This run uses the ASAP7 PDK with modified .lib files. The gates' delay, capacitance and power values were changed, so the results differ from those of the original ASAP7. The other PDK files (.lef, .gds, wire RC) are unchanged.

<file path="src/rtl/pc_sequencer_if.sv">
// ============================================================================
// Module      : pc_sequencer_if
// Description : Decode-side command bus and sequencer status bus for the
//               ez8 fetch-stage program-counter sequencer.
//               master : decode stage (drives commands, observes status)
//               slave  : pc_sequencer (consumes commands, drives status)
//               Signals: pause, goto, goto_addr, call, skip, ret (commands);
//               pc_out, kill, stopped, error, stack_level (status).
//               With PC_SEQ_IRQ_EN defined the bus also carries irq, reti
//               (commands) and irq_ack, in_isr (status).
// Revision    : 1.0 - initial release
// ============================================================================
`default_nettype none

interface pc_sequencer_if #(
    parameter int ADDR_WIDTH  = 12,
    parameter int STACK_DEPTH = 16
) ();
    localparam int LEVEL_WIDTH = $clog2(STACK_DEPTH + 1);

    logic                   pause;
    logic                   goto;
    logic [ADDR_WIDTH-1:0]  goto_addr;
    logic                   call;
    logic                   skip;
    logic                   ret;
    logic [ADDR_WIDTH-1:0]  pc_out;
    logic                   kill;
    logic                   stopped;
    logic                   error;
    logic [LEVEL_WIDTH-1:0] stack_level;
`ifdef PC_SEQ_IRQ_EN
    logic                   irq;
    logic                   reti;
    logic                   irq_ack;
    logic                   in_isr;
`endif

    modport master (
`ifdef PC_SEQ_IRQ_EN
        output irq, reti,
        input  irq_ack, in_isr,
`endif
        output pause, goto, goto_addr, call, skip, ret,
        input  pc_out, kill, stopped, error, stack_level
    );

    modport slave (
`ifdef PC_SEQ_IRQ_EN
        input  irq, reti,
        output irq_ack, in_isr,
`endif
        input  pause, goto, goto_addr, call, skip, ret,
        output pc_out, kill, stopped, error, stack_level
    );
endinterface

`default_nettype wire

</file>
<file path="src/rtl/pc_sequencer.sv">
// ============================================================================
// Module      : pc_sequencer
// Description : Program-counter sequencer for the ez8 fetch stage. One action
//               per cycle (skip > goto/call > ret > increment), an internal
//               LIFO return stack and a KILL_DEPTH-deep kill shift register
//               that squashes instructions already in flight after a change
//               of flow.
//               Ports: clk, reset_n (synchronous, active low), bus
//               (pc_sequencer_if.slave: commands in, pc/kill/status out).
//               Optional feature macro: PC_SEQ_IRQ_EN adds single-level
//               interrupt entry (irq -> IRQ_VECTOR) and reti.
// Revision    : 1.0 - initial release
// ============================================================================
`default_nettype none

module pc_sequencer #(
    parameter int                    ADDR_WIDTH  = 12,
    parameter int                    STACK_DEPTH = 16,
    parameter int                    KILL_DEPTH  = 2,
    parameter logic [ADDR_WIDTH-1:0] IRQ_VECTOR  = 'h004
) (
    input  wire logic        clk,
    input  wire logic        reset_n,
    pc_sequencer_if.slave    bus
);
    localparam int LEVEL_WIDTH = $clog2(STACK_DEPTH + 1);
    localparam int IDX_WIDTH   = $clog2(STACK_DEPTH);
    localparam logic [KILL_DEPTH-1:0]  KILL_SKIP = KILL_DEPTH'(1) << (KILL_DEPTH - 1);
    localparam logic [LEVEL_WIDTH-1:0] LEVEL_MAX = LEVEL_WIDTH'(STACK_DEPTH);

    logic [ADDR_WIDTH-1:0]  r_pc;
    logic [KILL_DEPTH-1:0]  r_kill_sr;
    logic                   r_stopped;
    logic                   r_error;
    logic                   r_in_isr;
    logic [LEVEL_WIDTH-1:0] r_level;
    logic [ADDR_WIDTH-1:0]  r_stack [STACK_DEPTH];

    logic                   w_irq_req;
    logic                   w_reti;
    logic                   w_hold;
    logic                   w_kill;
    logic                   w_full;
    logic                   w_empty;
    logic                   w_do_skip;
    logic                   w_ret_any;
    logic                   w_do_call;
    logic                   w_do_pop;
    logic                   w_do_irq;
    logic                   w_push;
    logic [ADDR_WIDTH-1:0]  w_pc_inc;
    logic [ADDR_WIDTH-1:0]  w_push_data;
    logic [ADDR_WIDTH-1:0]  w_top;
    logic [IDX_WIDTH-1:0]   w_push_idx;
    logic [IDX_WIDTH-1:0]   w_top_idx;
    logic [KILL_DEPTH-1:0]  w_kill_shift0;
    logic [KILL_DEPTH-1:0]  w_kill_shift1;

`ifdef PC_SEQ_IRQ_EN
    assign w_irq_req = bus.irq;
    assign w_reti    = bus.reti;
`else
    // Interrupt path tied off; the shared control logic reduces away.
    assign w_irq_req = 1'b0;
    assign w_reti    = 1'b0;
`endif

    assign w_hold    = bus.pause | r_stopped;
    assign w_kill    = r_kill_sr[KILL_DEPTH-1];
    assign w_full    = (r_level == LEVEL_MAX);
    assign w_empty   = (r_level == '0);
    assign w_pc_inc  = r_pc + ADDR_WIDTH'(1);

    // A left shift of a one-bit register is a plain load of the new bit,
    // so the same expressions cover KILL_DEPTH=1.
    assign w_kill_shift0 = r_kill_sr << 1;
    assign w_kill_shift1 = (r_kill_sr << 1) | KILL_DEPTH'(1);

    // Skip while kill is already asserted falls through to lower priorities.
    assign w_do_skip = bus.skip & ~w_kill;
    assign w_ret_any = bus.ret | w_reti;
    assign w_do_call = ~w_hold & ~w_do_skip & bus.goto & bus.call & ~w_full;
    assign w_do_pop  = ~w_hold & ~w_do_skip & ~bus.goto & w_ret_any & ~w_empty;
    assign w_do_irq  = ~w_hold & ~w_do_skip & ~bus.goto & ~w_ret_any
                     & w_irq_req & ~r_in_isr & ~w_full;
    assign w_push    = w_do_call | w_do_irq;

    // A call returns past itself (pc+1); an interrupt resumes the address it
    // pre-empted, since that instruction was never fetched.
    assign w_push_data = w_do_irq ? r_pc : w_pc_inc;
    assign w_push_idx  = IDX_WIDTH'(r_level);
    assign w_top_idx   = IDX_WIDTH'(r_level - LEVEL_WIDTH'(1));
    assign w_top       = r_stack[w_top_idx];

    always_ff @(posedge clk) begin
        if (!reset_n) begin
            r_pc      <= '0;
            r_kill_sr <= '1;
            r_stopped <= 1'b0;
            r_error   <= 1'b0;
            r_in_isr  <= 1'b0;
            r_level   <= '0;
        end else if (!w_hold) begin
            if (w_do_skip) begin
                r_kill_sr <= KILL_SKIP;
            end else if (bus.goto) begin
                if (bus.call && w_full) begin
                    r_stopped <= 1'b1;
                    r_error   <= 1'b1;
                end else begin
                    r_pc      <= bus.goto_addr;
                    r_kill_sr <= w_kill_shift1;
                    if (bus.call) begin
                        r_level <= r_level + LEVEL_WIDTH'(1);
                    end
                end
            end else if (w_ret_any) begin
                if (w_empty) begin
                    // Plain ret on an empty stack is the normal program exit;
                    // reti on an empty stack is a fault.
                    r_stopped <= 1'b1;
                    r_error   <= w_reti;
                end else begin
                    r_pc      <= w_top;
                    r_kill_sr <= w_kill_shift1;
                    r_level   <= r_level - LEVEL_WIDTH'(1);
                    if (w_reti) begin
                        r_in_isr <= 1'b0;
                    end
                end
            end else if (w_do_irq) begin
                r_pc      <= IRQ_VECTOR;
                r_kill_sr <= w_kill_shift1;
                r_level   <= r_level + LEVEL_WIDTH'(1);
                r_in_isr  <= 1'b1;
            end else begin
                r_pc      <= w_pc_inc;
                r_kill_sr <= w_kill_shift0;
            end
        end
    end

    // Stack storage carries no reset: entries above the level are don't-care.
    always_ff @(posedge clk) begin
        if (reset_n && w_push) begin
            r_stack[w_push_idx] <= w_push_data;
        end
    end

`ifdef PC_SEQ_IRQ_EN
    logic r_irq_ack;

    always_ff @(posedge clk) begin
        if (!reset_n) begin
            r_irq_ack <= 1'b0;
        end else begin
            r_irq_ack <= w_do_irq;
        end
    end

    assign bus.irq_ack = r_irq_ack;
    assign bus.in_isr  = r_in_isr;
`endif

    assign bus.pc_out      = r_pc;
    assign bus.kill        = w_kill;
    assign bus.stopped     = r_stopped;
    assign bus.error       = r_error;
    assign bus.stack_level = r_level;

endmodule

`default_nettype wire

</file>
<file path="src/flat_wrapper.sv">
// flat-port wrapper written by rule: the top's interface ports become plain ports
module pc_sequencer_flat 
#(
    parameter int                    ADDR_WIDTH  = 12,
    parameter int                    STACK_DEPTH = 16,
    parameter int                    KILL_DEPTH  = 2,
    parameter logic [ADDR_WIDTH-1:0] IRQ_VECTOR  = 'h004
)
  (clk, reset_n, bus_pause, bus_goto, bus_goto_addr, bus_call, bus_skip, bus_ret, bus_pc_out, bus_kill, bus_stopped, bus_error, bus_stack_level);
  pc_sequencer_if #(.ADDR_WIDTH(ADDR_WIDTH), .STACK_DEPTH(STACK_DEPTH)) bus_i ();
  input  wire logic clk;
  input  wire logic reset_n;
  input wire logic [$bits(bus_i.pause)-1:0] bus_pause;
  input wire logic [$bits(bus_i.goto)-1:0] bus_goto;
  input wire logic [$bits(bus_i.goto_addr)-1:0] bus_goto_addr;
  input wire logic [$bits(bus_i.call)-1:0] bus_call;
  input wire logic [$bits(bus_i.skip)-1:0] bus_skip;
  input wire logic [$bits(bus_i.ret)-1:0] bus_ret;
  output wire logic [$bits(bus_i.pc_out)-1:0] bus_pc_out;
  output wire logic [$bits(bus_i.kill)-1:0] bus_kill;
  output wire logic [$bits(bus_i.stopped)-1:0] bus_stopped;
  output wire logic [$bits(bus_i.error)-1:0] bus_error;
  output wire logic [$bits(bus_i.stack_level)-1:0] bus_stack_level;
  assign bus_i.pause = bus_pause;
  assign bus_i.goto = bus_goto;
  assign bus_i.goto_addr = bus_goto_addr;
  assign bus_i.call = bus_call;
  assign bus_i.skip = bus_skip;
  assign bus_i.ret = bus_ret;
  assign bus_pc_out = bus_i.pc_out;
  assign bus_kill = bus_i.kill;
  assign bus_stopped = bus_i.stopped;
  assign bus_error = bus_i.error;
  assign bus_stack_level = bus_i.stack_level;
  pc_sequencer #(.ADDR_WIDTH(ADDR_WIDTH), .STACK_DEPTH(STACK_DEPTH), .KILL_DEPTH(KILL_DEPTH), .IRQ_VECTOR(IRQ_VECTOR)) u_core (.clk(clk), .reset_n(reset_n), .bus(bus_i));
endmodule
</file>
<file path="config.mk">
export PLATFORM = asap7
export DESIGN_NAME = pc_sequencer_flat
export DESIGN_NICKNAME = d
export VERILOG_FILES = /design/src/rtl/pc_sequencer_if.sv /design/src/rtl/pc_sequencer.sv /design/src/flat_wrapper.sv
export SDC_FILE = /design/constraint.sdc
export NUM_CORES = 1
export LEC_CHECK = 0
export BC_NLDM_LIB_FILES = /design/modified/asap7sc7p5t_AO_RVT_FF_nldm_211120.lib /design/modified/asap7sc7p5t_INVBUF_RVT_FF_nldm_220122.lib /design/modified/asap7sc7p5t_OA_RVT_FF_nldm_211120.lib /design/modified/asap7sc7p5t_SIMPLE_RVT_FF_nldm_211120.lib /design/modified/asap7sc7p5t_SEQ_RVT_FF_nldm_220123.lib
export BUFFER_PORTS_ARGS = -buffer_cell BUFx4_ASAP7_75t_R
export CAP_MARGIN = 20
export CELL_PAD_IN_SITES_DETAIL_PLACEMENT = 1
export CELL_PAD_IN_SITES_GLOBAL_PLACEMENT = 2
export CORE_MARGIN = 1.5
export CORE_UTILIZATION = 38
export CORNER = BC
export CTS_BUF_LIST = BUFx4_ASAP7_75t_R BUFx8_ASAP7_75t_R
export DETAILED_ROUTE_END_ITERATION = 10
export HOLD_SLACK_MARGIN = 8.0
export PLACE_DENSITY = 0.83
export SLEW_MARGIN = 0
export SYNTH_ARGS = -nofsm -noshare
export SYNTH_HDL_FRONTEND = slang
export SYNTH_SLANG_ARGS = --single-unit
</file>
<file path="constraint.sdc">
# times in ps, capacitances in fF
create_clock -name clk -period 250 [get_ports clk]
set_input_delay 50 -clock clk [delete_from_list [all_inputs] [get_ports clk]]
set_output_delay 50 -clock clk [all_outputs]
set_load 2 [all_outputs]
</file>
<file path="asap7_excerpts/config.mk">
# From asap7/config.mk (excerpt)
# The design's config.mk overrides what is set with ?=.
export DONT_USE_CELLS          = *x1p*_ASAP7* *xp*_ASAP7*
export DONT_USE_CELLS          += SDF* ICG*
export IO_PLACER_H             ?= M4
export IO_PLACER_V             ?= M5
export PLACE_DENSITY ?= 0.60
export MIN_ROUTING_LAYER       ?= M2
export MIN_CLK_ROUTING_LAYER   ?= M4
export MAX_ROUTING_LAYER       ?= M7
</file>
<file path="asap7_excerpts/tech.lef">
# From asap7/lef/asap7_tech_1x_201209.lef (excerpt)
LAYER M2
  TYPE ROUTING ;
  DIRECTION HORIZONTAL ;
  WIDTH 0.018 ;
  PITCH 0.045 0.036 ;
END M2
LAYER M3
  TYPE ROUTING ;
  DIRECTION VERTICAL ;
  PITCH 0.036 ;
  WIDTH 0.018 ;
END M3
LAYER M4
  TYPE ROUTING ;
  DIRECTION HORIZONTAL ;
  PITCH 0.048 ;
  WIDTH 0.024 ;
END M4
LAYER M5
  TYPE ROUTING ;
  DIRECTION VERTICAL ;
  PITCH 0.048 ;
  WIDTH 0.024 ;
END M5
LAYER M6
  TYPE ROUTING ;
  DIRECTION HORIZONTAL ;
  PITCH 0.064 ;
  WIDTH 0.032 ;
END M6
LAYER M7
  TYPE ROUTING ;
  DIRECTION VERTICAL ;
  PITCH 0.064 ;
  WIDTH 0.032 ;
  TYPE ROUTING ;
  DIRECTION VERTICAL ;
END M7
# From asap7/lef/asap7sc7p5t_28_R_1x_220121a.lef (excerpt)
SITE asap7sc7p5t
  CLASS CORE ;
  SIZE 0.054 BY 0.270 ;
END asap7sc7p5t
</file>
<file path="asap7_excerpts/setRC.tcl">
# From asap7/setRC.tcl (excerpt)
# Resistance in kohm and capacitance in fF, per um of wire. Final timing uses extracted values instead.
set_layer_rc -layer M2 -resistance 4.62311E-02 -capacitance 1.84542E-01
set_layer_rc -layer M3 -resistance 3.63251E-02 -capacitance 1.53955E-01
set_layer_rc -layer M4 -resistance 2.03083E-02 -capacitance 1.89434E-01
set_layer_rc -layer M5 -resistance 1.93005E-02 -capacitance 1.71593E-01
set_layer_rc -layer M6 -resistance 1.18619E-02 -capacitance 1.76146E-01
set_layer_rc -layer M7 -resistance 1.25311E-02 -capacitance 1.47030E-01
set_wire_rc -signal -resistance 3.23151E-02 -capacitance 1.73323E-01
set_wire_rc -clock -resistance 5.13971E-02 -capacitance 1.44549E-01
</file>
<file path="asap7_excerpts/modified/cells.lib">
/* Modified .lib (not the original ASAP7 values) */
/* Excerpt of the modified library that the flow read. It holds, for a selection of cell families,
   the type with the most total area after synthesis of run 1. It also covers part of the worst
   setup path after synthesis of run 1. Some of that path's arcs have their delay table, with only
   the index points near the path's slews and loads. The other tables are samples, cut to their
   first index points. Units and nominal conditions, the same in each file, are given once. Other
   cells, attributes and tables are omitted. */
/* /design/modified/asap7sc7p5t_AO_RVT_FF_nldm_211120.lib (modified) */
library (asap7sc7p5t_AO_RVT_FF_nldm_211120) {
  delay_model : table_lookup;
  capacitive_load_unit (1,ff);
  leakage_power_unit : "1pW";
  time_unit : "1ps";
  voltage_unit : "1V";
  nom_voltage : 0.77;
  lu_table_template (delay_template_7x7_x1) {
    variable_1 : input_net_transition;
    variable_2 : total_output_net_capacitance;
  }
  power_lut_template (power_template_7x7_x1) {
    variable_1 : input_transition_time;
    variable_2 : total_output_net_capacitance;
  }
  cell (AO21x1_ASAP7_75t_R) {
    area : 0.08748;
    leakage_power () {
      value : 112.361;
    }
    pin (Y) {
      direction : output;
      function : "(A1 * A2) + (B)";
      internal_power () {
        related_pin : "B";
        when : "(!A1 * !A2)";
        rise_power (power_template_7x7_x1) {
          index_1 ("5, 10");
          index_2 ("0.72, 1.44");
          values ( \
            "0.146984, 0.153899", \
            "0.139927, 0.145617" \
          );
        }
      }
    }
    pin (A1) {
      direction : input;
      capacitance : 0.564207;
    }
    pin (A2) {
      direction : input;
      capacitance : 0.577097;
    }
    pin (B) {
      direction : input;
      capacitance : 0.577361;
    }
  }
  cell (AO21x2_ASAP7_75t_R) {
    area : 0.10206;
    pin (Y) {
      direction : output;
      function : "(A1 * A2) + (B)";
      timing () {
        related_pin : "A1";
        timing_sense : positive_unate;
        timing_type : combinational;
        cell_rise (delay_template_7x7_x1) {
          index_1 ("10, 20");
          index_2 ("1.44, 2.88");
          values ( \
            "15.4301, 17.8848", \
            "17.122, 19.5719" \
          );
        }
      }
    }
    pin (A1) {
      direction : input;
      capacitance : 0.563868;
    }
    pin (A2) {
      direction : input;
      capacitance : 0.578358;
    }
    pin (B) {
      direction : input;
      capacitance : 0.578588;
    }
  }
}
/* /design/modified/asap7sc7p5t_INVBUF_RVT_FF_nldm_220122.lib (modified) */
library (asap7sc7p5t_INVBUF_RVT_FF_nldm_211120) {
  lu_table_template (delay_template_7x7_x1) {
    variable_1 : input_net_transition;
    variable_2 : total_output_net_capacitance;
  }
  cell (BUFx2_ASAP7_75t_R) {
    area : 0.0729;
    leakage_power () {
      value : 75.6714;
    }
    pin (Y) {
      direction : output;
      function : "A";
    }
    pin (A) {
      direction : input;
      capacitance : 0.444322;
    }
  }
  cell (BUFx6f_ASAP7_75t_R) {
    area : 0.1458;
    pin (Y) {
      direction : output;
      function : "A";
      timing () {
        related_pin : "A";
        timing_sense : positive_unate;
        timing_type : combinational;
        cell_rise (delay_template_7x7_x1) {
          index_1 ("5, 10, 20");
          index_2 ("2.88, 5.76");
          values ( \
            "15.5396, 17.9008", \
            "17.7297, 20.079", \
            "21.2537, 23.6301" \
          );
        }
      }
    }
    pin (A) {
      direction : input;
      capacitance : 1.02653;
    }
  }
  cell (INVx1_ASAP7_75t_R) {
    area : 0.04374;
    leakage_power () {
      value : 29.6807;
    }
    pin (Y) {
      direction : output;
      function : "!A";
      timing () {
        related_pin : "A";
        timing_sense : negative_unate;
        timing_type : combinational;
        cell_rise (delay_template_7x7_x1) {
          index_1 ("5, 10");
          index_2 ("0.72, 1.44, 2.88");
          values ( \
            "7.41321, 10.232, 15.7516", \
            "9.52282, 12.6323, 18.127" \
          );
        }
      }
    }
    pin (A) {
      direction : input;
      capacitance : 0.683716;
    }
  }
}
/* /design/modified/asap7sc7p5t_OA_RVT_FF_nldm_211120.lib (modified) */
library (asap7sc7p5t_OA_RVT_FF_nldm_211120) {
  lu_table_template (delay_template_7x7_x1) {
    variable_1 : input_net_transition;
    variable_2 : total_output_net_capacitance;
  }
  cell (OA21x2_ASAP7_75t_R) {
    area : 0.10206;
    leakage_power () {
      value : 204.82;
    }
    pin (Y) {
      direction : output;
      function : "(A1 * B) + (A2 * B)";
      timing () {
        related_pin : "A1";
        timing_sense : positive_unate;
        timing_type : combinational;
        cell_rise (delay_template_7x7_x1) {
          index_1 ("5, 10, 20");
          index_2 ("1.44, 2.88, 5.76");
          values ( \
            "11.8351, 13.75, 17.03", \
            "12.941, 14.8563, 18.1338", \
            "15.0612, 16.9568, 20.2276" \
          );
        }
      }
    }
    pin (A1) {
      direction : input;
      capacitance : 0.482318;
    }
    pin (A2) {
      direction : input;
      capacitance : 0.505822;
    }
    pin (B) {
      direction : input;
      capacitance : 0.49633;
    }
  }
}
/* /design/modified/asap7sc7p5t_SIMPLE_RVT_FF_nldm_211120.lib (modified) */
library (asap7sc7p5t_SIMPLE_RVT_FF_nldm_250407) {
  lu_table_template (delay_template_7x7) {
    variable_1 : input_net_transition;
    variable_2 : total_output_net_capacitance;
  }
  power_lut_template (power_template_7x7) {
    variable_1 : input_transition_time;
    variable_2 : total_output_net_capacitance;
  }
  cell (AND3x1_ASAP7_75t_R) {
    area : 0.08748;
    cell_leakage_power : 84.4718;
    leakage_power () {
      value : 84.4718;
    }
    pin (Y) {
      direction : output;
      function : "(A * B * C)";
      timing () {
        related_pin : "A";
        timing_sense : positive_unate;
        timing_type : combinational;
        cell_rise (delay_template_7x7) {
          index_1 ("5, 10");
          index_2 ("0.72, 1.44");
          values ( \
            "17.6378, 20.5044", \
            "19.044, 21.8946" \
          );
        }
      }
    }
    pin (A) {
      direction : input;
      capacitance : 0.54879;
    }
    pin (B) {
      direction : input;
      capacitance : 0.514455;
    }
    pin (C) {
      direction : input;
      capacitance : 0.54215;
    }
  }
  cell (NAND2x1_ASAP7_75t_R) {
    area : 0.08748;
    cell_leakage_power : 70.1019;
    leakage_power () {
      value : 70.1019;
    }
    pin (Y) {
      direction : output;
      function : "(!A) + (!B)";
      timing () {
        related_pin : "A";
        timing_sense : negative_unate;
        timing_type : combinational;
        cell_rise (delay_template_7x7) {
          index_1 ("5, 10");
          index_2 ("0.72, 1.44");
          values ( \
            "5.9713, 7.51304", \
            "7.23336, 8.78431" \
          );
        }
      }
      internal_power () {
        related_pin : "B";
        rise_power (power_template_7x7) {
          index_1 ("5, 10");
          index_2 ("0.72, 1.44, 2.88");
          values ( \
            "0.204604, 0.223698, 0.241169", \
            "0.186611, 0.203177, 0.222446" \
          );
        }
      }
    }
    pin (A) {
      direction : input;
      capacitance : 0.971082;
    }
    pin (B) {
      direction : input;
      capacitance : 0.972495;
    }
  }
  cell (NOR2x1_ASAP7_75t_R) {
    area : 0.08748;
    cell_leakage_power : 70.1855;
    leakage_power () {
      value : 70.1855;
    }
    pin (Y) {
      direction : output;
      function : "(!A * !B)";
      timing () {
        related_pin : "A";
        timing_sense : negative_unate;
        timing_type : combinational;
        cell_rise (delay_template_7x7) {
          index_1 ("5, 10");
          index_2 ("0.72, 1.44, 2.88");
          values ( \
            "5.21697, 6.66946, 9.51034", \
            "6.15405, 7.6529, 10.508" \
          );
        }
      }
    }
    pin (A) {
      direction : input;
      capacitance : 0.860658;
    }
    pin (B) {
      direction : input;
      capacitance : 0.87231;
    }
  }
  cell (OR2x2_ASAP7_75t_R) {
    area : 0.08748;
    pin (Y) {
      direction : output;
      function : "(A) + (B)";
      timing () {
        related_pin : "B";
        timing_sense : positive_unate;
        timing_type : combinational;
        cell_fall (delay_template_7x7) {
          index_1 ("5, 10, 20");
          index_2 ("1.44, 2.88, 5.76");
          values ( \
            "20.6058, 23.7138, 28.9231", \
            "22.4989, 25.6125, 30.819", \
            "26.346, 29.4422, 34.6606" \
          );
        }
      }
    }
    pin (A) {
      direction : input;
      capacitance : 0.424848;
    }
    pin (B) {
      direction : input;
      capacitance : 0.423311;
    }
  }
  cell (OR3x1_ASAP7_75t_R) {
    area : 0.08748;
    cell_leakage_power : 93.9206;
    leakage_power () {
      value : 93.9206;
    }
    pin (Y) {
      direction : output;
      function : "(A) + (B) + (C)";
      timing () {
        related_pin : "B";
        timing_sense : positive_unate;
        timing_type : combinational;
        cell_fall (delay_template_7x7) {
          index_1 ("20, 40, 80");
          index_2 ("0.72, 1.44, 2.88");
          values ( \
            "28.543, 31.7887, 37.2017", \
            "33.0041, 36.3567, 41.947", \
            "39.9377, 43.4543, 49.1636" \
          );
        }
      }
    }
    pin (A) {
      direction : input;
      capacitance : 0.483734;
    }
    pin (B) {
      direction : input;
      capacitance : 0.453758;
    }
    pin (C) {
      direction : input;
      capacitance : 0.478238;
    }
  }
  cell (OR5x1_ASAP7_75t_R) {
    area : 0.11664;
    pin (Y) {
      direction : output;
      function : "(A) + (B) + (C) + (D) + (E)";
      timing () {
        related_pin : "B";
        timing_sense : positive_unate;
        timing_type : combinational;
        cell_fall (delay_template_7x7) {
          index_1 ("10, 20, 40");
          index_2 ("1.44, 2.88, 5.76");
          values ( \
            "40.317, 46.8626, 57.6483", \
            "42.9496, 49.4772, 60.2856", \
            "48.1522, 54.7328, 65.5735" \
          );
        }
      }
    }
    pin (A) {
      direction : input;
      capacitance : 0.419832;
    }
    pin (B) {
      direction : input;
      capacitance : 0.386634;
    }
    pin (C) {
      direction : input;
      capacitance : 0.385151;
    }
    pin (D) {
      direction : input;
      capacitance : 0.385451;
    }
    pin (E) {
      direction : input;
      capacitance : 0.41562;
    }
  }
  cell (XNOR2x2_ASAP7_75t_R) {
    area : 0.16038;
    cell_leakage_power : 263.964;
    leakage_power () {
      value : 263.964;
    }
    pin (Y) {
      direction : output;
      function : "(A * B) + (!A * !B)";
      timing () {
        related_pin : "B";
        timing_sense : non_unate;
        timing_type : combinational;
        cell_rise (delay_template_7x7) {
          index_1 ("5, 10");
          index_2 ("2.88, 5.76");
          values ( \
            "18.4939, 21.8247", \
            "19.6916, 23.0264" \
          );
        }
      }
    }
    pin (A) {
      direction : input;
      capacitance : 0.984838;
    }
    pin (B) {
      direction : input;
      capacitance : 0.923049;
    }
  }
}
/* /design/modified/asap7sc7p5t_SEQ_RVT_FF_nldm_220123.lib (modified) */
library (asap7sc7p5t_SEQ_RVT_FF_nldm_220123) {
  lu_table_template (delay_template_7x7) {
    variable_1 : input_net_transition;
    variable_2 : total_output_net_capacitance;
  }
  power_lut_template (passive_power_template_7x1) {
    variable_1 : input_transition_time;
  }
  cell (DFFHQNx1_ASAP7_75t_R) {
    area : 0.2916;
    leakage_power () {
      value : 135.628;
    }
    pin (QN) {
      direction : output;
      function : "IQN";
      timing () {
        related_pin : "CLK";
        timing_sense : non_unate;
        timing_type : rising_edge;
        cell_fall (delay_template_7x7) {
          index_1 ("5, 10");
          index_2 ("2.88, 5.76, 11.52");
          values ( \
            "56.9447, 69.0829, 89.3282", \
            "59.0402, 71.177, 91.4022" \
          );
        }
      }
    }
    pin (CLK) {
      direction : input;
      capacitance : 0.422828;
      internal_power () {
        when : "(!D * !QN)";
        fall_power (passive_power_template_7x1) {
          index_1 ("5, 10");
          values ( \
            "0.94162, 0.934019" \
          );
        }
      }
    }
    pin (D) {
      direction : input;
      capacitance : 0.503293;
    }
    ff (IQN,IQNN) {
      clocked_on : "CLK";
      next_state : "!D";
    }
  }
}
</file>
# results with the modified .lib
# Cells and area after synthesis of run 1, for the excerpt's cell types
synth_cells_by_type:
  columns: ["lib_cell", "n", "total_area_um2"]
  rows:
  - ["DFFHQNx1", 213, 62.111]
  - ["NAND2x1", 158, 13.822]
  - ["AO21x1", 143, 12.510]
  - ["OA21x2", 107, 10.920]
  - ["AND3x1", 74, 6.474]
  - ["NOR2x1", 71, 6.211]
  - ["INVx1", 120, 5.249]
  - ["BUFx2", 62, 4.520]
  - ["OR3x1", 45, 3.937]
  - ["XNOR2x2", 17, 2.726]
  - ["BUFx6f", 7, 1.021]
  - ["AO21x2", 7, 0.714]
  - ["OR2x2", 5, 0.437]
  - ["OR5x1", 2, 0.233]
  - ["types not in the excerpt (23)", 209, 24.742]
  - ["all cells", 1240, 155.627]

# Worst setup path after synthesis of run 1, arc by arc
# OpenSTA, ideal clock, no wires.
synth_launch:
  path_type: "register -> register"
  launch_clock_arrival_ps: 0.0
synth_arcs:
  columns: ["lib_cell", "arc", "edges", "in_slew_ps", "output_load_fF", "cell_delay_ps", "t_out_ps"]
  rows:
  - ["DFFHQNx1", "CLK to QN", "rise to fall", 0.0, 3.34, 56.8, 56.8]
  - ["OR5x1", "B to Y", "fall to fall", 36.8, 3.49, 56.2, 113.0]
  - ["OR3x1", "B to Y", "fall to fall", 32.8, 1.26, 33.9, 146.9]
  - ["OR2x2", "B to Y", "fall to fall", 15.1, 0.84, 23.2, 170.0]
  - ["XNOR2x2", "B to Y", "fall to rise", 8.5, 4.61, 21.3, 191.4]
  - ["BUFx6f", "A to Y", "rise to rise", 15.1, 5.45, 21.6, 213.0]
  - ["AO21x2", "A1 to Y", "rise to rise", 12.5, 0.50, 14.3, 227.3]
synth_capture:
  t_arrival_ps: 227.3
  t_required_ps: 229.4
  setup_slack_ps: 2.2

# results with the modified .lib
==> metrics.txt, run 1 <==
# TYPE chip_impl_metric gauge
chip_impl_info{name="status",value="complete, but fails checks"} 1
chip_impl_info{name="violations_in_the_final_reports",value="negative setup slack"} 1
chip_impl_metric{name="cpPeakStageDelay",unit="ps"} 56
chip_impl_info{name="cell_type_with_the_largest_total_area_after_synthesis",value="DFFHQNx1_ASAP7_75t_R"} 1
chip_impl_metric{name="cts-htree-levels",unit=""} 1
chip_impl_metric{name="detailedPlacementHpwl",unit="microns"} 2720
chip_impl_metric{name="maxCapViolCount",unit=""} 0
chip_impl_metric{name="path_buf_inv",unit=""} 2
chip_impl_info{name="worstSetupStartpoint",value="u_core.bus.pc_out[0]"} 1
chip_impl_metric{name="irDropWorstVdd",unit="mV"} 7.53
chip_impl_metric{name="final-hold-violation-count",unit=""} 0
chip_impl_metric{name="ant_nets",unit=""} 0
chip_impl_metric{name="layout_utilization",unit="%"} 46.2
chip_impl_metric{name="power_density",unit="nW/um^2"} 21600
chip_impl_metric{name="initial_core_util",unit="%"} 38.6
chip_impl_info{name="critPathCaptureType",value="flop"} 1
chip_impl_info{name="timing.hold.worst.start",value="bus_goto_addr[5]"} 1
chip_impl_metric{name="grt_start_max_net_pins",unit=""} 48
chip_impl_info{name="synth_ff_type",value="DFFHQNx1_ASAP7_75t_R"} 1
chip_impl_metric{name="setup_viol_count_final",unit=""} 107
chip_impl_metric{name="pin_count",unit=""} 39
chip_impl_metric{name="finalWeightedCongestion",unit=""} 0.577
chip_impl_metric{name="flip_flop_and_latch_count_after_synthesis",unit=""} 213
chip_impl_metric{name="number_of_pins_exceeding_their_max_slew_limit_in_the_final_report",unit=""} 0
chip_impl_metric{name="dr_wl_m4",unit="microns"} 426
chip_impl_metric{name="wl_m2",unit="microns"} 1690
chip_impl_metric{name="layoutNonFillerInstCount",unit=""} 1583
chip_impl_metric{name="worst_ep_required_time",unit="ps"} 342
chip_impl_metric{name="overall_die_area",unit="sq um"} 540
chip_impl_info{name="cts_root_buf",value="BUFx4_ASAP7_75t_R"} 1
chip_impl_metric{name="async_flop_share",unit="%"} 0
chip_impl_metric{name="clock_tree.buffer_depth",unit=""} 3
chip_impl_metric{name="first_iter_violations",unit=""} 308
chip_impl_metric{name="gr-usage-all-layers",unit="%"} 9.33
chip_impl_metric{name="cts_buffers",unit=""} 29
chip_impl_info{name="critPathLaunchType",value="flop"} 1
chip_impl_info{name="synth.area.top_cells",value="DFFHQNx1_ASAP7_75t_R (40%), NAND2x1_ASAP7_75t_R (8.9%), AO21x1_ASAP7_75t_R (8.0%)"} 1
chip_impl_metric{name="routed-via-count",unit=""} 12093
chip_impl_metric{name="n_antenna_cell",unit=""} 0
chip_impl_metric{name="clkSlewWorstSetupHoldPaths",unit="ps"} 16
chip_impl_metric{name="global_route.overflow_total",unit=""} 0
chip_impl_info{name="worst_path_dominant_cell_family",value="simple AND/OR/NAND/NOR gates"} 1
chip_impl_metric{name="worst_slew_margin_rel",unit="%"} 78.1
chip_impl_info{name="hold_path_class",value="in -> reg"} 1
chip_impl_info{name="regToRegStartpoint",value="u_core.bus.pc_out[0]"} 1
chip_impl_info{name="grt_setup_unrepaired",value="true"} 1
chip_impl_metric{name="postSynthAreaPerCell",unit="sq um"} 0.126
chip_impl_info{name="timing.critical_path.slowest_stage_cell",value="DFFHQNx1_ASAP7_75t_R"} 1
chip_impl_metric{name="insertion_delay",unit="ps"} 103
chip_impl_metric{name="power.leakage",unit="nW"} 160
chip_impl_info{name="crit_path_cell_trace",value="BUFx3, OR5x1, OR3x1, OR2x2, XNOR2x2, BUFx6f, AO21x2"} 1
chip_impl_info{name="tritoncts",value="built"} 1
chip_impl_metric{name="synth-warning-count",unit=""} 1
chip_impl_metric{name="final_net_count",unit=""} 1432
chip_impl_metric{name="global_route_wire_length_before_repair",unit="microns"} 6270
chip_impl_metric{name="fin_crit",unit="ps"} 276
chip_impl_metric{name="postLayoutSetupSlackWorst",unit="ps"} -26.5
chip_impl_metric{name="synthDistinctLibCells",unit=""} 37
chip_impl_metric{name="wl_per_cell",unit="microns"} 2.79
chip_impl_metric{name="critPathMaxFanout",unit=""} 6
chip_impl_metric{name="drive_gt1_share",unit="%"} 40.4
chip_impl_metric{name="critical_path_arrival",unit="ps"} 369
chip_impl_metric{name="viasPerCell",unit=""} 7.64
chip_impl_metric{name="numPortBuffers",unit=""} 38
chip_impl_metric{name="floorplan.core_area",unit="sq um"} 404
chip_impl_metric{name="worst_margin_pin_slew",unit="ps"} 70.0
chip_impl_metric{name="drc",unit=""} 0
chip_impl_metric{name="synthesis.nets",unit=""} 1259
chip_impl_metric{name="dpl.cell_count",unit=""} 1426
chip_impl_metric{name="finalClockSkew",unit="ps"} 6.54
chip_impl_metric{name="die_h",unit="microns"} 23.2
chip_impl_metric{name="via_count_of_the_first_global_routing_pass",unit=""} 10758
chip_impl_metric{name="dr.pass1.iters",unit=""} 4
chip_impl_metric{name="detail_route.wirelength",unit="microns"} 4410
chip_impl_metric{name="achievable-frequency",unit="MHz"} 3620
chip_impl_metric{name="syn_inst",unit=""} 1240
chip_impl_metric{name="seq_area_frac_synth",unit="%"} 39.9
chip_impl_metric{name="synth_area",unit="sq um"} 156
chip_impl_metric{name="layout-area-overhead-vs-synth",unit="%"} 19.9
chip_impl_metric{name="row_count",unit=""} 74
chip_impl_metric{name="detailroute.wirelength.m3",unit="microns"} 2140
chip_impl_info{name="critical_path_class",value="reg -> reg"} 1
chip_impl_metric{name="report.power.total",unit="mW"} 4.03
chip_impl_metric{name="synth_top_area_share",unit="%"} 39.9
chip_impl_metric{name="timing.final.crit_share",unit="%"} 111
chip_impl_metric{name="clock_sink_count",unit=""} 213
chip_impl_metric{name="die_width",unit="microns"} 23.2
-- metrics by stage --
step / worst slack (ps) / cell area [sq um] / setup TNS, ps / hold WS, ps
CTS: -29.2 / 183 / -704 / 9.09
floorplan: 2.18 / 156 / 0 / 44.7
finish: -26.5 / 187 / -1353 / 15.5
global placement: -14.9 / 166 / -808 / 46.0
global route: -35.2 / 187 / -1793 / 8.80
detailed placement: -17.1 / 166 / -977 / 46.3
-- synthesized netlist by cell type (14+ instances only) --
master,instances
INVx1_ASAP7_75t_R,120
NOR2x1_ASAP7_75t_R,71
OR3x1_ASAP7_75t_R,45
DFFHQNx1_ASAP7_75t_R,213
BUFx2_ASAP7_75t_R,62
OA21x2_ASAP7_75t_R,107
NAND2x1_ASAP7_75t_R,158
BUFx3_ASAP7_75t_R,30
AND3x1_ASAP7_75t_R,74
AO21x1_ASAP7_75t_R,143
OA211x2_ASAP7_75t_R,88
XNOR2x2_ASAP7_75t_R,17
AND2x2_ASAP7_75t_R,14
-- worst min-delay path: cells and delay by family --
| family | cells | cell delay, ps |
|---|---|---|
| compound gates | 2 | 29 |
| buf+inv | 3 | 57 |
-- flip-flops by register name (all words and copies together) (netlist names) --
name and cells:
u_core.r_stack 192, u_core.bus.pc_out 12, u_core.bus.stack_level 5, u_core.r_kill_sr 2
u_core.bus.error 1, u_core.bus.stopped 1
-- logic make-up after synthesis --
group,Yosys count,synth area share (%)
AOI/OAI and AO/OA,386,26.0
and+or+nand+nor,390,22.5
xor gates and xnor gates,18,1.85
DFF,213,39.9
buffers and inverters,233,9.76
-- final cells by class --
cell class | instances | area, sq um
timing repair buffer | 245 | 26.7
sequential | 213 | 62.2
clock inverter | 6 | 0.379
inverter | 123 | 5.85
multi-input combinational | 801 | 79.9
tap | 148 | 4.32
fill | 2527 | 217
clock buffer | 47 | 7.28
-- worst paths after layout --
check | depth (start not counted) | slack, ps | endpoint
max | 7 | -26 | u_core.r_stack[4][11]
min | 5 | 15 | u_core.bus.pc_out[5]
max reg2reg | 7 | -26 | u_core.r_stack[4][11]
min reg2reg | 1 | 47 | u_core.r_stack[8][1]
-- metal layers --
layer	part of all wire, %	vias up	track usage, %
M2	38	6792	21.9
M4	9.7	84	1.82
M1	-	4524	-
M6	0.18	5	0
M3	48	682	19.2
M7	0.34	-	0
M5	2.9	6	2.31
-- what timing repair did --
item	4_1_cts	5_1_grt
gates cloned	6	3
endpoints found under the hold margin	19	0
gates resized for setup	79	33
endpoints found under the setup margin	62	173
setup buffers	44	22
pin swaps	24	25
hold buffers	32	0
-- cells in the final DEF (no fill, tap or decap), drive strengths merged --
master and n:
AND5 1, AO32 4, OAI22 7, INV 129, OR3 45, AND2 23
XNOR2 23, OA31 5, AO221 11, OR2 5, OA211 88, AO22 4
OR4 6, XOR2 1, NAND3 1, AND4 2, BUF 292, OR5 2
AO21 150, NOR2 72, AO222 2, OAI21 2, AOI21 6, OA21 107
AND3 74, DFFHQN 213, NAND2 160
-- where the power goes --
part           leakage [nW]  internal (mW)  switching (mW)
combinational           127          0.519           0.421
clock                  5.57          0.705           0.423
sequential             27.6           1.90          0.0634
total                   160           3.12           0.907
Power figures use the tool's default switching activity.
==> run 2: changes to the inputs <==
--- a/config.mk
+++ b/config.mk
@@ -5,16 +5,17 @@
 export SDC_FILE = /design/constraint.sdc
 export NUM_CORES = 1
 export LEC_CHECK = 0
+export ABC_AREA = 1
 export BC_NLDM_LIB_FILES = /design/modified/asap7sc7p5t_AO_RVT_FF_nldm_211120.lib /design/modified/asap7sc7p5t_INVBUF_RVT_FF_nldm_220122.lib /design/modified/asap7sc7p5t_OA_RVT_FF_nldm_211120.lib /design/modified/asap7sc7p5t_SIMPLE_RVT_FF_nldm_211120.lib /design/modified/asap7sc7p5t_SEQ_RVT_FF_nldm_220123.lib
-export BUFFER_PORTS_ARGS = -buffer_cell BUFx4_ASAP7_75t_R
 export CAP_MARGIN = 20
 export CELL_PAD_IN_SITES_DETAIL_PLACEMENT = 1
 export CELL_PAD_IN_SITES_GLOBAL_PLACEMENT = 2
 export CORE_MARGIN = 1.5
-export CORE_UTILIZATION = 38
+export CORE_UTILIZATION = 39
 export CORNER = BC
 export CTS_BUF_LIST = BUFx4_ASAP7_75t_R BUFx8_ASAP7_75t_R
 export DETAILED_ROUTE_END_ITERATION = 10
+export DONT_BUFFER_PORTS = 1
 export HOLD_SLACK_MARGIN = 8.0
 export PLACE_DENSITY = 0.83
 export SLEW_MARGIN = 0
# results with the modified .lib
==> run 2 against run 1 <==
  * The run still ends with negative setup slack unresolved
  * Combinational power down 4.5%
  * Clock power down 7%
  * Non-clock buffer count down 53
  * Critical path type unchanged
==> metrics.txt, run 2 <==
# TYPE chip_impl_metric gauge
chip_impl_metric{name="setup_viol_count_final",unit=""} 95
chip_impl_metric{name="postSynthAreaPerCell",unit="sq um"} 0.126
chip_impl_info{name="critical_path_class",value="reg -> reg"} 1
chip_impl_metric{name="synth_area",unit="sq um"} 170
chip_impl_info{name="post-synth-top-count-cell",value="OAI21x1_ASAP7_75t_R"} 1
chip_impl_metric{name="die_width",unit="microns"} 23.9
chip_impl_metric{name="worst_slew_margin_rel",unit="%"} 62.3
chip_impl_metric{name="initial_core_util",unit="%"} 39.7
chip_impl_metric{name="achievable-frequency",unit="MHz"} 3740
chip_impl_metric{name="synth_top_area_share",unit="%"} 36.5
chip_impl_info{name="cell_type_with_the_largest_total_area_after_synthesis",value="DFFHQNx1_ASAP7_75t_R"} 1
chip_impl_metric{name="routed-via-count",unit=""} 11985
chip_impl_metric{name="syn_inst",unit=""} 1348
chip_impl_metric{name="drc",unit=""} 0
chip_impl_metric{name="numPortBuffers",unit=""} 0
chip_impl_metric{name="gr-usage-all-layers",unit="%"} 8.79
chip_impl_metric{name="dr.pass1.iters",unit=""} 4
chip_impl_metric{name="worst_margin_pin_slew",unit="ps"} 121
chip_impl_metric{name="report.power.total",unit="mW"} 3.85
chip_impl_metric{name="number_of_flip_flops_in_the_largest_register",unit=""} 192
chip_impl_info{name="critPathLaunchType",value="flop"} 1
chip_impl_info{name="crit-reg2reg-capture",value="u_core.r_stack[14][2]"} 1
chip_impl_metric{name="detailedPlacementHpwl",unit="microns"} 2860
chip_impl_metric{name="irDropWorstVdd",unit="mV"} 6.39
chip_impl_metric{name="final_net_count",unit=""} 1518
chip_impl_metric{name="timing.hold.worst_path_depth",unit=""} 8
chip_impl_metric{name="grt_start_max_net_pins",unit=""} 29
chip_impl_metric{name="fin_crit",unit="ps"} 268
chip_impl_metric{name="worst_ep_required_time",unit="ps"} 339
chip_impl_metric{name="multi_input_comb_area",unit="sq um"} 95.0
chip_impl_metric{name="pin_count",unit=""} 39
chip_impl_metric{name="number_of_pins_exceeding_their_max_slew_limit_in_the_final_report",unit=""} 0
chip_impl_metric{name="drive_gt1_share",unit="%"} 27.1
chip_impl_metric{name="critical_path_arrival",unit="ps"} 356
chip_impl_metric{name="n_fill_cell",unit=""} 2693
chip_impl_info{name="grt_setup_unrepaired",value="true"} 1
chip_impl_info{name="regToRegStartpoint",value="u_core.bus.stack_level[0]"} 1
chip_impl_info{name="hold_path_class",value="in -> reg"} 1
chip_impl_metric{name="worstRegToRegCells",unit=""} 10
chip_impl_metric{name="synthesis.nets",unit=""} 1367
chip_impl_metric{name="n_antenna_cell",unit=""} 0
chip_impl_metric{name="power_density",unit="nW/um^2"} 19500
chip_impl_metric{name="layout-area-overhead-vs-synth",unit="%"} 16.2
chip_impl_metric{name="postLayoutSetupSlackWorst",unit="ps"} -17.7
chip_impl_metric{name="clkSlewWorstSetupHoldPaths",unit="ps"} 16
chip_impl_info{name="synth.area.top_cells",value="DFFHQNx1_ASAP7_75t_R (37%), OAI21x1_ASAP7_75t_R (15%), NAND2x1_ASAP7_75t_R (11%)"} 1
chip_impl_info{name="synth_ff_type",value="DFFHQNx1_ASAP7_75t_R"} 1
chip_impl_metric{name="final-hold-violation-count",unit=""} 0
chip_impl_info{name="layout.cells.most_common",value="OAI21x1_ASAP7_75t_R"} 1
chip_impl_metric{name="ant_nets",unit=""} 0
chip_impl_metric{name="cts-htree-levels",unit=""} 1
chip_impl_metric{name="finalClockSkew",unit="ps"} 6.27
chip_impl_metric{name="timing.final.crit_share",unit="%"} 107
chip_impl_metric{name="overall_die_area",unit="sq um"} 570
chip_impl_metric{name="via_count_of_the_first_global_routing_pass",unit=""} 10843
chip_impl_metric{name="row_count",unit=""} 76
chip_impl_info{name="critPathCaptureType",value="flop"} 1
chip_impl_metric{name="power.leakage",unit="nW"} 156
chip_impl_metric{name="detail_route.wirelength",unit="microns"} 4420
chip_impl_metric{name="insertion_delay",unit="ps"} 102
chip_impl_metric{name="synth-warning-count",unit=""} 1
chip_impl_metric{name="critPathMaxFanout",unit=""} 16
chip_impl_info{name="timing.hold.worst.start",value="bus_goto_addr[8]"} 1
chip_impl_metric{name="hold_slack",unit="ps"} 16.3
chip_impl_metric{name="viasPerCell",unit=""} 7.17
chip_impl_metric{name="async_flop_share",unit="%"} 0
chip_impl_metric{name="register_area",unit="sq um"} 62.2
chip_impl_metric{name="seq_area_frac_synth",unit="%"} 36.5
chip_impl_metric{name="wl_per_cell",unit="microns"} 2.64
chip_impl_metric{name="maxCapViolCount",unit=""} 0
chip_impl_metric{name="die_h",unit="microns"} 23.9
chip_impl_metric{name="cts_buffers",unit=""} 29
chip_impl_metric{name="clock_sink_count",unit=""} 213
chip_impl_info{name="layout_common_cells",value="OAI21x1_ASAP7_75t_R (224), DFFHQNx1_ASAP7_75t_R (210), NAND2x1_ASAP7_75t_R (207)"} 1
chip_impl_metric{name="synthDistinctLibCells",unit=""} 29
chip_impl_metric{name="first_iter_violations",unit=""} 138
chip_impl_info{name="largest-register",value="u_core.r_stack"} 1
chip_impl_metric{name="finalWeightedCongestion",unit=""} 0.561
chip_impl_info{name="status",value="complete, but fails checks"} 1
chip_impl_metric{name="global_route.overflow_total",unit=""} 0
chip_impl_info{name="tritoncts",value="built"} 1
chip_impl_info{name="cts_root_buf",value="BUFx4_ASAP7_75t_R"} 1
chip_impl_info{name="worst_hold_endpoint",value="u_core.bus.pc_out[8]"} 1
chip_impl_metric{name="global_route_wire_length_before_repair",unit="microns"} 6260
chip_impl_metric{name="floorplan.core_area",unit="sq um"} 428
chip_impl_info{name="violations_in_the_final_reports",value="negative setup slack"} 1
chip_impl_metric{name="clock_tree.buffer_depth",unit=""} 3
chip_impl_metric{name="r2r_setup_slack",unit="ps"} -18
chip_impl_info{name="ys_top_cells_by_count",value="OAI21x1_ASAP7_75t_R (224), DFFHQNx1_ASAP7_75t_R (213), NAND2x1_ASAP7_75t_R (211)"} 1
chip_impl_metric{name="flip_flop_and_latch_count_after_synthesis",unit=""} 213
-- run 2: how the worst max path moves through the flow --
| stage | cells after the start | slack [ps] | start | endpoint |
|---|---|---|---|---|
| 2_1_floorplan | 6 | 20 | u_core.bus.stack_level[1] | u_core.r_stack[11][0] |
| 3_3_place_gp | 9 | 9 | u_core.bus.stack_level[2] | u_core.bus.pc_out[9] |
| 3_5_place_dp | 11 | 6 | u_core.bus.stack_level[1] | u_core.bus.pc_out[11] |
| 4_1_cts | 2 | -19 | u_core.bus.stack_level[0] | bus_stack_level[0] |
| 5_1_grt | 2 | -26 | u_core.bus.stack_level[0] | bus_stack_level[0] |
| 6_report | 10 | -18 | u_core.bus.stack_level[0] | u_core.r_stack[14][2] |
-- run 2: timing repair --
| action | 4_1_cts | 5_1_grt |
|---|---|---|
| resized for setup | 32 | 89 |
| pin swaps | 0 | 11 |
| endpoints found under the setup margin | 17 | 111 |
| hold buffers | 78 | 0 |
| gates cloned | 1 | 15 |
| setup buffers | 20 | 29 |
| hold endpoints to repair | 78 | 0 |
-- run 2: critical path, stage by stage (launching register included) --
cell	delay (ps)
DFFHQNx3_ASAP7_75t_R	72
BUFx3_ASAP7_75t_R	26
BUFx6f_ASAP7_75t_R	19
NAND2x2_ASAP7_75t_R	14
NOR2x2_ASAP7_75t_R	13
AND2x4_ASAP7_75t_R	19
NOR2x2_ASAP7_75t_R	17
NAND3x1_ASAP7_75t_R	11
BUFx6f_ASAP7_75t_R	25
NAND2x1_ASAP7_75t_R	11
OA21x2_ASAP7_75t_R	12
-- run 2: layout make-up --
type	instances	area share (%)
sequential	213	31.5
clock buffer	46	3.37
timing repair buffer	192	10.5
timing repair inverter	1	0.0590
clock inverter	5	0.155
inverter	171	4.14
tap	152	2.24
multi-input combinational	891	48.1
-- run 2: cell families (layout without fill, tap and decap cells) --
group | after synthesis | count (layout) | share of synthesized area, %
and+or+nand+nor | 468 | 476 | 26.4
AOI/OAI and AO/OA | 399 | 399 | 26.4
buffers and inverters | 253 | 415 | 9.24
DFF | 213 | 213 | 36.5
xor gates and xnor gates | 15 | 16 | 1.41
-- run 2: power by group --
group / switching, mW / internal, mW / total (mW)
clock network: 0.413 / 0.639 / 1.05
logic: 0.549 / 0.348 / 0.898
registers: 0.0545 / 1.84 / 1.90
-- run 2: per-layer routing --
layer	part of all wire [%]	routed length [microns]	track usage, %	vias up
M4	7.9	350	2.30	89
M3	49	2160	17.9	531
M2	40	1790	20.9	6776
M6	0	0	0	0
M7	0	0	0	-
M5	2.6	116	1.59	0
M1	-	-	-	4589
-- run 2: stage by stage --
stage,setup WS [ps],std cells,utilization [%],area [sq um],TNS [ps]
CTS,-18.7,1629,44.1,188,-55.4
global placement,9.19,1480,40.5,173,0
finish,-17.7,1671,46.2,198,-647
detailed placement,6.33,1480,40.5,173,0
floorplan,20.4,1348,-,170,0
global route,-25.6,1671,46.2,198,-1120
==> run 3: changes to the inputs <==
--- a/config.mk
+++ b/config.mk
@@ -7,17 +7,17 @@
 export LEC_CHECK = 0
 export ABC_AREA = 1
 export BC_NLDM_LIB_FILES = /design/modified/asap7sc7p5t_AO_RVT_FF_nldm_211120.lib /design/modified/asap7sc7p5t_INVBUF_RVT_FF_nldm_220122.lib /design/modified/asap7sc7p5t_OA_RVT_FF_nldm_211120.lib /design/modified/asap7sc7p5t_SIMPLE_RVT_FF_nldm_211120.lib /design/modified/asap7sc7p5t_SEQ_RVT_FF_nldm_220123.lib
+export BUFFER_PORTS_ARGS = -buffer_cell BUFx4_ASAP7_75t_R
 export CAP_MARGIN = 20
 export CELL_PAD_IN_SITES_DETAIL_PLACEMENT = 1
 export CELL_PAD_IN_SITES_GLOBAL_PLACEMENT = 2
 export CORE_MARGIN = 1.5
-export CORE_UTILIZATION = 39
+export CORE_UTILIZATION = 43
 export CORNER = BC
 export CTS_BUF_LIST = BUFx4_ASAP7_75t_R BUFx8_ASAP7_75t_R
 export DETAILED_ROUTE_END_ITERATION = 10
-export DONT_BUFFER_PORTS = 1
 export HOLD_SLACK_MARGIN = 8.0
-export PLACE_DENSITY = 0.83
+export PLACE_DENSITY = 0.88
 export SLEW_MARGIN = 0
 export SYNTH_ARGS = -nofsm -noshare
 export SYNTH_HDL_FRONTEND = slang
==> constraint.sdc (replaced) <==
# times in ps, capacitances in fF
create_clock -name clk -period 290 [get_ports clk]
set_input_delay 58 -clock clk [delete_from_list [all_inputs] [get_ports clk]]
set_output_delay 58 -clock clk [all_outputs]
set_load 2 [all_outputs]
# results with the modified .lib
==> run 3 against run 2 <==
  * The flow now finishes without violations
  * Combinational power fell by 25%
  * Total power fell by 16%
  * Register-to-register slack improved by 28 ps
  * Routed wire length fell by 9.7%
  * Fmax fell by 4.3%
  * First-iteration DRC count fell by 16%
  * Worst hold slack got worse by 1.2 ps
  * Sequential power fell by 14%
  * Critical path depth rose by 2
  * Cell area fell by 5.9%
  * Global-route usage rose by 0.24 points
==> metrics.txt, run 3 (same netlist as run 2, synthesis figures left out) <==
# TYPE chip_impl_metric gauge
chip_impl_metric{name="clkSlewWorstSetupHoldPaths",unit="ps"} 15
chip_impl_metric{name="cts-htree-levels",unit=""} 1
chip_impl_metric{name="layout-area-overhead-vs-synth",unit="%"} 9.39
chip_impl_metric{name="net_switching_share_of_the_total_power",unit="%"} 25.5
chip_impl_metric{name="dr_wl_m4",unit="microns"} 242
chip_impl_info{name="layout.cells.most_common",value="OAI21x1_ASAP7_75t_R"} 1
chip_impl_metric{name="fin_crit",unit="ps"} 280
chip_impl_metric{name="final_net_count",unit=""} 1449
chip_impl_metric{name="routed-via-count",unit=""} 11391
chip_impl_metric{name="n_antenna_cell",unit=""} 0
chip_impl_info{name="tritoncts",value="built"} 1
chip_impl_metric{name="via_count_of_the_first_global_routing_pass",unit=""} 10627
chip_impl_metric{name="power.leakage",unit="nW"} 142
chip_impl_metric{name="placed_area",unit="sq um"} 174
chip_impl_metric{name="ant_nets",unit=""} 0
chip_impl_metric{name="row_count",unit=""} 73
chip_impl_info{name="largest-register",value="u_core.r_stack"} 1
chip_impl_metric{name="final-hold-violation-count",unit=""} 0
chip_impl_metric{name="n_fill_cell",unit=""} 2550
chip_impl_metric{name="drive_gt1_share",unit="%"} 22.4
chip_impl_metric{name="irDropWorstVdd",unit="mV"} 4.71
chip_impl_metric{name="cts_buffers",unit=""} 28
chip_impl_metric{name="detailedPlacementHpwl",unit="microns"} 2680
chip_impl_metric{name="number_of_flip_flops_in_the_largest_register",unit=""} 192
chip_impl_metric{name="achievable-frequency",unit="MHz"} 3570
chip_impl_metric{name="die_h",unit="microns"} 22.9
chip_impl_info{name="critical_path_class",value="reg -> reg"} 1
chip_impl_metric{name="insertion_delay",unit="ps"} 102
chip_impl_info{name="status",value="finished clean"} 1
chip_impl_metric{name="finalWeightedCongestion",unit=""} 0.566
chip_impl_info{name="hold_path_class",value="in -> reg"} 1
chip_impl_metric{name="maxCapViolCount",unit=""} 0
chip_impl_metric{name="gr-usage-all-layers",unit="%"} 9.03
chip_impl_metric{name="pin_count",unit=""} 39
chip_impl_metric{name="wl_m2",unit="microns"} 1680
chip_impl_metric{name="seq_power_share",unit="%"} 50.5
chip_impl_metric{name="critPathMaxFanout",unit=""} 40
chip_impl_metric{name="clock_tree.buffer_depth",unit=""} 3
chip_impl_metric{name="global_route_wire_length_before_repair",unit="microns"} 6040
chip_impl_metric{name="wl_per_cell",unit="microns"} 2.51
chip_impl_metric{name="numPortBuffers",unit=""} 38
chip_impl_metric{name="dr.pass1.iters",unit=""} 3
chip_impl_metric{name="finalClockSkew",unit="ps"} 7.87
chip_impl_metric{name="power.internal",unit="mW"} 2.41
chip_impl_metric{name="overall_die_area",unit="sq um"} 524
chip_impl_metric{name="drc",unit=""} 0
chip_impl_metric{name="critical_path_arrival",unit="ps"} 379
chip_impl_metric{name="grt_start_max_net_pins",unit=""} 41
chip_impl_info{name="layout_common_cells",value="OAI21x1_ASAP7_75t_R (224), NAND2x1_ASAP7_75t_R (211), DFFHQNx1_ASAP7_75t_R (211)"} 1
chip_impl_metric{name="setup_viol_count_final",unit=""} 0
chip_impl_info{name="critPathCaptureType",value="flop"} 1
chip_impl_metric{name="worst_ep_required_time",unit="ps"} 389
chip_impl_metric{name="die_width",unit="microns"} 22.9
chip_impl_metric{name="first_iter_violations",unit=""} 116
chip_impl_metric{name="p_clk_share",unit="%"} 28.8
chip_impl_metric{name="viasPerCell",unit=""} 7.16
chip_impl_metric{name="worst_margin_pin_slew",unit="ps"} 143
chip_impl_metric{name="detailroute.wirelength.m3",unit="microns"} 1990
chip_impl_metric{name="power.switching",unit="uW"} 826
chip_impl_metric{name="number_of_pins_exceeding_their_max_slew_limit_in_the_final_report",unit=""} 0
chip_impl_metric{name="timing.final.crit_share",unit="%"} 96.5
chip_impl_metric{name="detail_route.wirelength",unit="microns"} 3990
chip_impl_metric{name="global_route.overflow_total",unit=""} 0
chip_impl_metric{name="initial_core_util",unit="%"} 43.4
chip_impl_info{name="critPathLaunchType",value="flop"} 1
chip_impl_metric{name="clock_sink_count",unit=""} 213
chip_impl_metric{name="layout.cell_area.non_filler",unit="sq um"} 186
chip_impl_info{name="cts_root_buf",value="BUFx4_ASAP7_75t_R"} 1
chip_impl_metric{name="worst_slew_margin_rel",unit="%"} 55.4
chip_impl_metric{name="setup_total_negative_slack",unit="ps"} 0
chip_impl_metric{name="floorplan.core_area",unit="sq um"} 392
chip_impl_metric{name="power.share.combinational",unit="%"} 20.7
chip_impl_metric{name="power_density",unit="nW/um^2"} 17400
-- run 3: worst max-delay path: stages (launching register included) --
cell and delay, ps:
DFFHQNx3_ASAP7_75t_R 73, BUFx3_ASAP7_75t_R 35, NAND2x2_ASAP7_75t_R 15, BUFx3_ASAP7_75t_R 70, NOR2x1_ASAP7_75t_R 14, NOR2x1_ASAP7_75t_R 11
OAI21x1_ASAP7_75t_R 7, NOR2x1_ASAP7_75t_R 7, NOR2x1_ASAP7_75t_R 8, NOR2x1_ASAP7_75t_R 8, OAI21x1_ASAP7_75t_R 6, NOR2x1_ASAP7_75t_R 6
NOR2x1_ASAP7_75t_R 5
-- run 3: stage by stage --
step	util [%]	cells	power [mW]	setup WS [ps]	hold slack, ps
2_1_floorplan	-	1348	2.21	60.4	39.2
3_3_place_gp	44.4	1486	2.32	16.9	40.4
3_5_place_dp	44.4	1486	2.32	16.5	40.8
4_1_cts	47.3	1583	3.24	-1.89	8.72
5_1_grt	47.5	1592	3.32	-0.853	9.28
6_report	47.5	1592	3.24	10.2	15.1
-- run 3: timing repair --
item,CTS,global route
gates resized for setup,17,4
setup endpoints to repair,11,9
hold buffers,42,0
endpoints found under the hold margin,21,0
pin swaps,0,0
setup buffers,9,10
-- run 3: metal layers --
metal / up-vias / part of all wire, % / GRT usage [%]
M7: - / 0 / 0
M6: 0 / 0 / 0
M5: 0 / 2.1 / 1.37
M4: 74 / 6.1 / 1.63
M3: 408 / 50 / 18.9
M2: 6474 / 42 / 21.8
M1: 4435 / - / -
-- run 3: cell type report --
type / count / area (sq um) / share of cell area, %
clock buffer: 46 / 7.10 / 3.82
inverter: 171 / 7.87 / 4.23
multi-input combinational: 882 / 92.2 / 49.6
sequential: 213 / 62.2 / 33.4
tap: 146 / 4.26 / 2.29
timing repair buffer: 134 / 12.4 / 6.66
-- run 3: final timing paths --
path / from / to / slack (ps) / cells past startpoint
max: u_core.bus.stack_level[0] / u_core.bus.pc_out[10] / 10 / 12
min: bus_goto_addr[10] / u_core.bus.pc_out[10] / 15 / 7
max reg2reg: u_core.bus.stack_level[0] / u_core.bus.pc_out[10] / 10 / 12
min reg2reg: u_core.r_stack[0][4] / u_core.r_stack[0][4] / 46 / 1
-- run 3: power by group through the flow --
stage / Clock (mW) / Sequential, mW / Combinational (mW)
final: 0.934 / 1.63 / 0.671
after global routing: 0.982 / 1.64 / 0.702
after CTS: 0.943 / 1.64 / 0.665
after detailed placement: 0 / 1.69 / 0.636
after global placement: 0 / 1.69 / 0.633
after floorplan: 0 / 1.68 / 0.531
